`src/rtl/alu_share_arbiter.sv`:
```
// Round-robin arbiter sharing one combinational ALU between two valid/ready requesters.
// Define ALU_ARB_STATS_EN to add saturating per-requester grant counters with stat_clr.
module alu_share_arbiter #(
  parameter int unsigned WIDTH = 5
`ifdef ALU_ARB_STATS_EN
  , parameter int unsigned STAT_W = 8
`endif
) (
  input  logic             clk,
  input  logic             reset,
  input  logic             req0_valid,
  output logic             req0_ready,
  input  logic [WIDTH-1:0] req0_a,
  input  logic [WIDTH-1:0] req0_b,
  input  logic             req0_op,
  input  logic             req1_valid,
  output logic             req1_ready,
  input  logic [WIDTH-1:0] req1_a,
  input  logic [WIDTH-1:0] req1_b,
  input  logic             req1_op,
  output logic [WIDTH-1:0] alu_a,
  output logic [WIDTH-1:0] alu_b,
  output logic             alu_op,
  input  logic [WIDTH-1:0] alu_result,
  input  logic             alu_cf,
  input  logic             alu_sf,
  input  logic             alu_zf,
  output logic             rsp_valid,
  input  logic             rsp_ready,
  output logic             rsp_id,
  output logic [WIDTH-1:0] rsp_result,
  output logic             rsp_cf,
  output logic             rsp_sf,
  output logic             rsp_zf,
  output logic             busy
`ifdef ALU_ARB_STATS_EN
  ,
  input  logic              stat_clr,
  output logic [STAT_W-1:0] grant_cnt0,
  output logic [STAT_W-1:0] grant_cnt1
`endif
);

  typedef enum logic [1:0] {
    IDLE = 2'd0,
    EXEC = 2'd1,
    RESP = 2'd2
  } state_t;

  state_t state;
  state_t state_nxt;
  logic   last_grant;
  logic   grant;
  logic   accept;

  // On a tie the requester that was not served last wins.
  always_comb begin
    grant = req1_valid;
    if (req0_valid && req1_valid) begin
      grant = ~last_grant;
    end
  end

  always_ff @(posedge clk or posedge reset) begin
    if (reset) begin
      state <= IDLE;
    end else begin
      state <= state_nxt;
    end
  end

  always_comb begin
    state_nxt  = state;
    req0_ready = 1'b0;
    req1_ready = 1'b0;
    accept     = 1'b0;
    unique case (state)
      IDLE: begin
        if (req0_valid || req1_valid) begin
          accept     = 1'b1;
          req0_ready = ~grant;
          req1_ready = grant;
          state_nxt  = EXEC;
        end
      end
      EXEC: state_nxt = RESP;
      RESP: begin
        if (rsp_valid && rsp_ready) begin
          state_nxt = IDLE;
        end
      end
      default: state_nxt = IDLE;
    endcase
  end

  // Operand launch on the handshake, result capture one cycle later.
  always_ff @(posedge clk or posedge reset) begin
    if (reset) begin
      alu_a      <= '0;
      alu_b      <= '0;
      alu_op     <= 1'b0;
      rsp_id     <= 1'b0;
      last_grant <= 1'b1;
      rsp_valid  <= 1'b0;
      rsp_result <= '0;
      rsp_cf     <= 1'b0;
      rsp_sf     <= 1'b0;
      rsp_zf     <= 1'b0;
    end else begin
      if (accept) begin
        alu_a      <= grant ? req1_a : req0_a;
        alu_b      <= grant ? req1_b : req0_b;
        alu_op     <= grant ? req1_op : req0_op;
        rsp_id     <= grant;
        last_grant <= grant;
      end
      if (state == EXEC) begin
        rsp_result <= alu_result;
        rsp_cf     <= alu_cf;
        rsp_sf     <= alu_sf;
        rsp_zf     <= alu_zf;
        rsp_valid  <= 1'b1;
      end else if (state == RESP && rsp_ready) begin
        rsp_valid  <= 1'b0;
      end
    end
  end

  assign busy = (state != IDLE);

`ifdef ALU_ARB_STATS_EN
  localparam logic [STAT_W-1:0] STAT_MAX = '1;

  // Saturating grant counters; a clear wins over a coincident grant.
  always_ff @(posedge clk or posedge reset) begin
    if (reset) begin
      grant_cnt0 <= '0;
      grant_cnt1 <= '0;
    end else if (stat_clr) begin
      grant_cnt0 <= '0;
      grant_cnt1 <= '0;
    end else begin
      if (req0_ready && grant_cnt0 != STAT_MAX) begin
        grant_cnt0 <= grant_cnt0 + STAT_W'(1);
      end
      if (req1_ready && grant_cnt1 != STAT_MAX) begin
        grant_cnt1 <= grant_cnt1 + STAT_W'(1);
      end
    end
  end
`endif

endmodule

```
`config.mk`:
```
export PLATFORM = ihp-sg13g2
export DESIGN_NAME = alu_share_arbiter
export DESIGN_NICKNAME = d
export VERILOG_FILES = /design/src/rtl/alu_share_arbiter.sv
export SDC_FILE = /design/constraint.sdc
export NUM_CORES = 1
export LEC_CHECK = 0
export BUFFER_PORTS_ARGS = -buffer_cell sg13g2_buf_4
export CORE_MARGIN = 17
export CORE_UTILIZATION = 47
export DETAILED_ROUTE_END_ITERATION = 12
export PLACE_DENSITY = 0.76
export SYNTH_ARGS = -nofsm -noshare
export SYNTH_HDL_FRONTEND = slang
export SYNTH_SLANG_ARGS = --single-unit
```
`constraint.sdc`:
```
create_clock -name clk -period 1.3 [get_ports clk]
set_clock_uncertainty 0.2 [all_clocks]
set_input_delay 0.13 -clock clk [delete_from_list [all_inputs] [get_ports clk]]
set_output_delay 0.13 -clock clk [all_outputs]
set_load 0.005 [all_outputs]
```
# Yosys cells after proc, flatten, opt, wreduce, memory -nomap -nowiden
# Cells that the tools add are included.
dict set report word_totals {
  ff_bits 24
  inputBits 35
  out_inout_bits 24
  elab_cells 40
}
dict set report classes {
  n_eq_ne 4
  n_mux 15
  bitwise 2
  n_reduce_logical 8
}
# cell count
set op_table {}
lappend op_table {{$mux W1} 10}
lappend op_table {{$mux W5} 2}
lappend op_table {{$pmux W2 S3} 1}
lappend op_table {{$mux W2} 2}
lappend op_table {{$ne A2 B2 Y1 const B} 2}
lappend op_table {{$reduce_bool A2 Y1} 2}
lappend op_table {{$logic_and A1 B1 Y1} 3}
lappend op_table {{$eq A2 B1 Y1 const B} 1}
lappend op_table {{$eq A2 B2 Y1 const B} 1}
lappend op_table {{$logic_not A2 Y1} 1}
lappend op_table {{$not A1 Y1} 2}
lappend op_table {{$reduce_and A2 Y1} 1}
lappend op_table {{$logic_or A1 B1 Y1} 1}

# Depth between registers and ports, before layout
# Gate-level depths: netlist of run 1.
dict set report logic_depth {
  depth_word 5
  depth_mapped 5
  ltp_nobuf 4
}

# Least setup slack after synthesis of run 1
# No wires, ideal clock.
dict set report synth_timing {
  kind {register to register}
  start {register state[1]}
  end {register alu_a[0]}
  setup_time_ps 126
  t_arrival_ps 666
  required_ps 974
  path_slack_ps 308
  path_stages_with_launch 6
  n_path_buf 1
  period_less_slack_ps 992
  path_cell_list {dfrbpq_1 nor2_2 inv_4 buf_8 o21ai_1 nand3_1}
}
dict set report synth_between {
  elab_chain_len 2
}
# element line
set synth_lines {}
lappend synth_lines {{start, declared} 50} ;# state_t state;
lappend synth_lines {{start signal, assigned} 68} ;# state <= state_nxt;
lappend synth_lines {{$logic_not A2 Y1} 77} ;# unique case (state)
lappend synth_lines {{$mux W1} 77}
lappend synth_lines {{end signal, assigned} 111} ;# alu_a <= grant ? req1_a : req0_a;
lappend synth_lines {{end, declared} 21} ;# output logic [WIDTH-1:0] alu_a,
# No other way between the ends.
# A chain may end at the register's enable or synchronous reset.

# Worst setup path in the final report of run 1
dict set report layout_timing {
  start {input port req1_valid}
  end {register alu_a[0]}
}
dict set report layout_between {
  elab_chain_len 3
  word_cells_on_any_way 6
  classes_between {mux: 4; reduce/logical: 2}
}
# element line
set layout_lines {}
lappend layout_lines {{start, declared} 16} ;# input logic req1_valid,
lappend layout_lines {{$logic_and A1 B1 Y1 or $logic_or A1 B1 Y1 (tied branches)} {59, 79}}
lappend layout_lines {{$mux W1, on equally long branches} {59, 79}}
lappend layout_lines {{$mux W5 or $mux W1 (tied branches)} {111, 77}}
# Several ways; a longest one is shown, not always the timed one.

==> results of run 1 <==
[through the flow]
step	utilization [%]	power, mW	TNS [ps]
floorplan	-	1.02	0
global placement	69.2	1.09	0
detailed placement	69.2	1.09	0
CTS	83.0	1.36	0
global route	83.3	1.40	-179
finish	83.3	1.36	-32.3
[cell usage after synthesis (all sizes together)]
cell    instances
dfrbpq         24
nand4          22
nand3          11
o21ai          11
buf             9
mux2            8
inv             4
a21oi           3
nand2b          3
a21o            2
and3            2
nand2           2
nor2            2
nor2b           1
or2             1
[report_power, final]
part / switching (mW) / internal (mW)
Clock: 0.147 / 0.0772
Combinational: 0.0462 / 0.108
Sequential: 0 / 0.983
[timing repair]
| action | 4_1_cts | 5_1_grt |
|---|---|---|
| setup endpoints to repair | 0 | 8 |
| setup buffers | 0 | 1 |
| endpoints found under the hold margin | 23 | 0 |
| hold buffers | 33 | 0 |
| resized for setup | 0 | 1 |
[logic make-up (layout without fill, tap and decap cells)]
kind of cell / after synthesis / after routing / share of synthesized area, %
muxes: 8 / 8 / 6.99
buffers and inverters: 13 / 115 / 7.69
AOI/OAI and AO/OA: 16 / 16 / 7.34
and+or+nand+nor: 44 / 44 / 21.3
DFF: 24 / 24 / 56.6
[critical path, stage by stage]
cell	delay, ps
dlygate4sd3_1	370
buf_4	100
nand2_1	110
buf_1	200
nand4_1	220
nand3_1	80
[routing by layer]
metal,part of all wire [%],vias to the layer above
Metal1,-,613
Metal2,59,579
Metal3,37,42
Metal4,3.7,0
Metal5,0,-
[worst paths after layout]
check | start | to | slack (ps) | depth (start not counted)
setup reg to reg | state[1]$_DFFE_PP0P_ | alu_b[3]$_DFFE_PP0P_ | 110 | 5
setup / recovery | req1_valid | alu_a[0]$_DFFE_PP0P_ | -30 | 6
hold reg to reg | rsp_id$_DFFE_PP0P_ | rsp_id$_DFFE_PP0P_ | 130 | 1
min in group clk | req0_valid | alu_a[3]$_DFFE_PP0P_ | 110 | 4
max in group asynchronous | reset | rsp_result[0]$_DFFE_PP0P_ | 590 | 3
hold / removal | reset | rsp_id$_DFFE_PP0P_ | 20 | 2
[flip-flops by register name, summed over array words and instances (netlist names)]
register and flops:
alu_a 5, rsp_cf 1, rsp_sf 1, state 2, alu_op 1, last_grant 1, rsp_result 5, rsp_valid 1
alu_b 5, rsp_zf 1, rsp_id 1
[cell type report]
type                       count  area, µm²  share of cell area (%)
clock buffer                   5       45.4                    1.29
timing repair buffer         106       1530                    43.5
sequential                    24       1180                    33.4
inverter                       4       27.2                   0.774
multi-input combinational     68        740                    21.0
==> results.json, run 1 <==
{
  "root_buffer": "buf_2",
  "grt_use_metal4_pct": 0.199,
  "hp-class": "input pin to asynchronous set/reset pin",
  "hold_violations": 0,
  "grt_most_used_layer": "Metal2",
  "dr.pass1.iters": 4,
  "power_density_mw_per_mm2": 387,
  "final_common_cell": "buf_4",
  "grt_use_total_pct": 8.73,
  "fp.dieW_um": 100,
  "insertion_delay_ps": 190,
  "grt_max_degree": 9,
  "tap_cells": 0,
  "grt_pass1_vias": 1234,
  "end_kind": "flop",
  "htreeDepth": 2,
  "grt_use_metal2_pct": 26.2,
  "cts_buffer_depth": 2,
  "vias_per_cell": 5.96,
  "antenna_found_initial": 0,
  "wl_per_cell_um": 29.0,
  "io_pins": 59,
  "routed_wl_um": 6010,
  "fin_hold_ws_ps": 19.7,
  "port_buffers": 58,
  "grt_use_metal3_pct": 10.6,
  "worstPathMaxFanout": 8,
  "cp.required_ps": 1180,
  "final_cells": 207,
  "nNetsFinal": 244,
  "metal4WireLength_um": 224,
  "synthTopCellsByArea": "dfrbpq_1 (57%), nand4_1 (12%), mux2_1 (7.0%), nand3_1 (4.8%), o21ai_1 (4.8%)",
  "critical_path_class": "input pin to flop",
  "drt_iter0_drc": 83,
  "finalWorstSetupSlack_ps": -26.2,
  "finalCritPeriodShare_pct": 102,
  "clkSinkCount": 24,
  "insertedDiodeCount": 0,
  "drv_fanout": 0,
  "dp_slack_ps": 180,
  "grt_overflow": 0,
  "syn2layout_area_growth_pct": 69.5,
  "rsz0062_at_grt": "true",
  "num_rows": 17,
  "cp-start-kind": "input pin",
  "drc": 0,
  "die_area_mm2": 0.0101,
  "wl_metal2_um": 3570,
  "fillers": 146,
  "place.gp.congestion": 0.546,
  "cts_buffers": 5,
  "slew_violations": 0,
  "dieHeight_um": 100,
  "ant_nets": 0,
  "postLayoutCellArea_mm2": 0.00352,
  "dp_cells": 168,
  "postSynthAreaPerCell_um2": 19.8,
  "drive_gt1_share_pct": 34.3,
  "synth_seq_cells": 24,
  "arrival_ps": 1200,
  "synth_top_cell_area_share_pct": 56.6,
  "cts_tree": "built",
  "outcome": "finished with violations",
  "p_leak_nw": 84.4,
  "netlist_area_mm2": 0.00208,
  "postPlaceCellArea_mm2": 0.00292,
  "synth_sequential_area_ratio_pct": 56.6,
  "fin_crit_ps": 1330,
  "ys_warn_count": 1,
  "num_vias": 1234,
  "finalSetupViolCount": 2,
  "final_cell_mix": "buf_4 (58), dlygate4sd3_1 (33), dfrbpq_1 (24)",
  "slew_headroom_pct": 88.4,
  "worstMarginPinSlew_ps": 291,
  "coreArea_mm2": 0.00423,
  "cap_violations": 0,
  "metal3_wirelength_um": 2220,
  "fmax_mhz": 754,
  "synth_area_leader_cell": "dfrbpq_1",
  "netlist_instances": 105,
  "dp_hpwl_um": 4080,
  "ir_worst_vdd_mv": 2.93,
  "yosysUniqueCellTypes": 19,
  "grt_pass1_wl_um": 9060,
  "syn-num-nets": 140,
  "initial_core_util_pct": 49.1,
  "path_clk_slew_ps": 70,
  "violations": "negative setup slack"
}
Note: power is estimated with default switching activity, not from simulation.
==> run 2, diff against run 1 <==
CORE_ASPECT_RATIO = 1.1   (was not set)
==> run 2 against run 1 <==
Compared with the run above:
- the run now ends clean
- non-clock buffer count rose by 3
- largest cell class unchanged
- final cell count rose by 1.4%
- via count rose by 0.97%
- highest routed layer unchanged
- global-route usage barely moved
==> results.json, run 2 (synthesis gave the netlist of run 1 again) <==
{
  "cts_buffer_depth": 2,
  "grt_overflow": 0,
  "dr.pass1.iters": 4,
  "syn2layout_area_growth_pct": 70.4,
  "place.gp.congestion": 0.511,
  "dp_slack_ps": 128,
  "insertion_delay_ps": 190,
  "grt_use_total_pct": 8.77,
  "dieHeight_um": 104,
  "dp_cells": 169,
  "initial_core_util_pct": 51.4,
  "cts_tree": "built",
  "fin_crit_ps": 1230,
  "ant_nets": 0,
  "grt_max_degree": 9,
  "critical_path_class": "input pin to primary output",
  "routed_wl_um": 5950,
  "fp.dieW_um": 97.4,
  "postPlaceCellArea_mm2": 0.00290,
  "p_total_mw": 1.36,
  "clkSinkCount": 24,
  "finalSetupViolCount": 0,
  "metal4WireLength_um": 333,
  "final_cells": 210,
  "worstMarginPinSlew_ps": 244,
  "vias_per_cell": 5.93,
  "end_kind": "primary output",
  "outcome": "finished clean",
  "top_regs": "alu_a: 5 flops, alu_b: 5 flops, rsp_result: 5 flops",
  "path_clk_slew_ps": 60,
  "metal3_wirelength_um": 2300,
  "num_rows": 17,
  "wl_per_cell_um": 28.3,
  "coreArea_mm2": 0.00404,
  "fmax_mhz": 811,
  "postLayoutCellArea_mm2": 0.00354,
  "slew_violations": 0,
  "rsz0062_at_grt": "false",
  "tap_cells": 0,
  "num_vias": 1246,
  "finalCritPeriodShare_pct": 94.9,
  "grt_pass1_vias": 1279,
  "dp_hpwl_um": 4260,
  "drv_fanout": 0,
  "drive_gt1_share_pct": 33.3,
  "wl_metal2_um": 3320,
  "final_cell_mix": "buf_4 (58), dlygate4sd3_1 (34), dfrbpq_1 (23)",
  "cts_buffers": 5,
  "die_area_mm2": 0.0101,
  "power_density_mw_per_mm2": 383,
  "htreeDepth": 2,
  "arrival_ps": 900,
  "nNetsFinal": 247,
  "antenna_found_initial": 0,
  "worstPathMaxFanout": 8,
  "insertedDiodeCount": 0,
  "finalWorstSetupSlack_ps": 66.9,
  "hold_violations": 0,
  "fin_hold_ws_ps": 110,
  "port_buffers": 58,
  "tns_ps": 0,
  "hp-class": "flop to flop",
  "final_common_cell": "buf_4",
  "drc": 0,
  "cp-start-kind": "input pin",
  "fillers": 116,
  "cp.required_ps": 970,
  "io_pins": 59,
  "grt_pass1_wl_um": 9360,
  "cap_violations": 0,
  "p_leak_nw": 74.6,
  "fin_util_pct": 87.5,
  "slew_headroom_pct": 90.3,
  "root_buffer": "buf_2",
  "ir_worst_vdd_mv": 9.83,
  "drt_iter0_drc": 97
}
==> run 2: cell type report <==
class | instances | area [µm²] | area share (%)
timing repair buffer | 109 | 1540 | 43.6
inverter | 4 | 27.2 | 0.770
clock buffer | 5 | 45.4 | 1.28
multi-input combinational | 68 | 746 | 21.1
sequential | 24 | 1180 | 33.3
==> run 2: critical path: stages <==
cell and delay [ps]:
dlygate4sd3_1 360, buf_4 100, nand2b_2 70, and3_1 150, buf_4 100
==> run 2: what timing repair did <==
item                       in CTS  in global routing
hold endpoints to repair       21                  0
setup endpoints to repair       0                  4
gates resized for setup         0                  3
setup buffers                   0                  2
hold buffers                   34                  0
==> run 2: worst paths after layout <==
kind	start	to	slack [ps]	depth (start not counted)
max in group asynchronous	reset	alu_a[2]$_DFFE_PP0P_	660	3
worst min-delay path	state[1]$_DFFE_PP0P_	rsp_valid$_DFFE_PP0P_	110	1
min in group asynchronous	reset	rsp_result[4]$_DFFE_PP0P_	180	3
worst max register to register	state[1]$_DFFE_PP0P_	alu_b[1]$_DFFE_PP0P_	120	6
worst min register to register	state[1]$_DFFE_PP0P_	rsp_valid$_DFFE_PP0P_	110	1
worst max-delay path	req0_valid	req1_ready	70	5
==> run 2: per-layer routing <==
| layer | vias up | part of all wire [%] | GRT usage (%) |
|---|---|---|---|
| Metal1 | 621 | - | - |
| Metal2 | 561 | 56 | 25.4 |
| Metal3 | 64 | 39 | 11.3 |
| Metal4 | 0 | 5.6 | 0.194 |
| Metal5 | - | 0 | 0 |
==> run 2: where the power goes <==
part	total, mW	internal (mW)	switching (mW)
combinational	0.155	0.107	0.0479
sequential	0.985	0.985	0
clock	0.215	0.0768	0.138
total	1.36	1.17	0.186
==> run 3, diff against run 2 <==
CORE_ASPECT_RATIO = not set   (was 1.1)
CORE_UTILIZATION = 51   (was 47)
PLACE_DENSITY = 0.82   (was 0.76)
clock period = 1.45 ns   (was 1.3 ns; I/O delays follow)
==> run 3 against run 2 <==
Compared with the run above:
- the run now ends with negative setup slack unresolved
- first-iteration DRC count grew 66%
- design area decreased by 0.46%
- routed wire length is 9.3% higher
- power shrank 10%
- clock-buffer cell count stayed put
- register-to-register slack got worse by 130 ps
- sequential cell count unchanged
- non-clock buffer count shrank 2
- combinational power fell by 12%
- sequential share of layout area is 0.10 points higher
- clock power shrank 6%
- die area fell by 5.3%
- largest cell class unchanged
- highest routed layer is now Metal5
==> results.json, run 3 (synthesis gave the netlist of run 1 again) <==
{
  "cp-start-kind": "flop",
  "ant_nets": 0,
  "place.gp.congestion": 0.551,
  "cts_buffers": 5,
  "wl_per_cell_um": 31.3,
  "p_total_mw": 1.22,
  "syn2layout_area_growth_pct": 69.6,
  "tap_cells": 0,
  "die_area_mm2": 0.00956,
  "slew_violations": 0,
  "worstPathMaxFanout": 5,
  "dp_hpwl_um": 4050,
  "arrival_ps": 1340,
  "cts_tree": "built",
  "routed_wl_um": 6500,
  "initial_core_util_pct": 54.2,
  "cts_buffer_depth": 2,
  "path_clk_slew_ps": 70,
  "root_buffer": "buf_2",
  "outcome": "finished with violations",
  "final_common_cell": "buf_4",
  "end_kind": "flop",
  "grt_use_total_pct": 9.80,
  "grt_overflow": 0,
  "top_regs": "alu_a: 5 flops, alu_b: 5 flops, rsp_result: 5 flops",
  "insertion_delay_ps": 200,
  "drc": 0,
  "dieHeight_um": 97.8,
  "ir_worst_vdd_mv": 3.30,
  "fillers": 83,
  "drt_iter0_drc": 161,
  "slew_headroom_pct": 89.9,
  "worstMarginPinSlew_ps": 254,
  "hp-class": "input pin to asynchronous set/reset pin",
  "coreArea_mm2": 0.00383,
  "finalSetupViolCount": 1,
  "hold_violations": 0,
  "p_leak_nw": 67.7,
  "fmax_mhz": 685,
  "cp.required_ps": 1330,
  "cp_cell_sequence": "nor2_2, buf_1, nand4_1, dlygate4sd3_1, nand3_1",
  "fin_crit_ps": 1460,
  "cap_violations": 0,
  "crit_path_top_delay_cell": "dlygate4sd3_1",
  "final_cell_mix": "buf_4 (58), dlygate4sd3_1 (35), dfrbpq_1 (24)",
  "vias_per_cell": 6.57,
  "num_vias": 1366,
  "tns_ps": -10.2,
  "power_density_mw_per_mm2": 347,
  "violations": "negative setup slack",
  "finalWorstSetupSlack_ps": -10.2,
  "final_cells": 208,
  "grt_pass1_vias": 1352,
  "clkSinkCount": 24,
  "nNetsFinal": 245,
  "antenna_found_initial": 0,
  "htreeDepth": 2,
  "critPathMaxStageDelay_ps": 430,
  "port_buffers": 58,
  "grt_pass1_wl_um": 9840,
  "fp.dieW_um": 97.8,
  "drive_gt1_share_pct": 33.7,
  "dr.pass1.iters": 4,
  "num_rows": 16,
  "grt_max_degree": 9,
  "drv_fanout": 0,
  "dp_cells": 167,
  "critical_path_class": "flop to flop",
  "io_pins": 59,
  "insertedDiodeCount": 0,
  "finalCritPeriodShare_pct": 101
}
## run 3: cell count changes in the layout (fill, tap and decap cells not counted)
cell,previous run,this run
nand2_1,2,1
nor2_1,1,0
nor2_2,1,2
buf_1,14,12
buf_8,1,0
dfrbpq_2,1,0
nand2_2,0,1
dfrbpq_1,23,24
dlygate4sd3_1,34,35
## run 3: per-layer routing
| layer | wire [µm] | vias to the layer above | share of wire (%) | track usage (%) |
|---|---|---|---|---|
| Metal5 | 12 | - | 0.18 | 0 |
| Metal4 | 444 | 2 | 6.8 | 0.261 |
| Metal3 | 2250 | 79 | 35 | 11.9 |
| Metal2 | 3800 | 668 | 58 | 29.5 |
| Metal1 | - | 617 | - | - |
## run 3: repair_timing
item / in CTS / in global routing
hold buffers: 35 / 0
setup buffers: 0 / 1
endpoints found under the setup margin: 0 / 3
endpoints found under the hold margin: 20 / 0
gates resized for setup: 0 / 4
## run 3: power by group
group | total (mW) | internal [mW] | switching, mW
Clock | 0.203 | 0.0692 | 0.134
Combinational | 0.136 | 0.0928 | 0.0427
Sequential | 0.882 | 0.882 | 0
Total | 1.22 | 1.04 | 0.176
## run 3: layout make-up
cell class                 instances  area [µm²]  area share (%)
multi-input combinational         68         753            21.4
inverter                           4        27.2           0.773
sequential                        24        1180            33.4
clock buffer                       5        45.4            1.29
timing repair buffer             107        1520            43.1
## run 3: final timing paths
kind | startpoint | endpoint | slack, ps | cells past startpoint
min reg2reg | rsp_id$_DFFE_PP0P_ | rsp_id$_DFFE_PP0P_ | 120 | 1
min | reset | state[1]$_DFFE_PP0P_ | 40 | 2
max reg2reg | state[1]$_DFFE_PP0P_ | alu_a[3]$_DFFE_PP0P_ | -10 | 5
max | state[1]$_DFFE_PP0P_ | alu_a[3]$_DFFE_PP0P_ | -10 | 5
max in group asynchronous | reset | alu_a[3]$_DFFE_PP0P_ | 700 | 3
min in group clk | rsp_id$_DFFE_PP0P_ | rsp_id$_DFFE_PP0P_ | 120 | 1
## run 3: metrics by stage
step	area [µm²]	hold slack (ps)	worst slack [ps]	util, %
detailed placement	2880	107	195	75.2
global placement	2880	92.9	270	75.2
global route	3520	30.2	-56.1	91.9
CTS	3500	45.8	17.4	91.3
finish	3520	44.3	-10.2	91.9
floorplan	2080	63.3	458	-
## run 3: worst max-delay path: cells and delay by family (launching register included)
family | cells | cell delay [ps]
buffers and inverters | 2 | 580
AND/OR/NAND/NOR | 3 | 350
flip-flops | 1 | 230
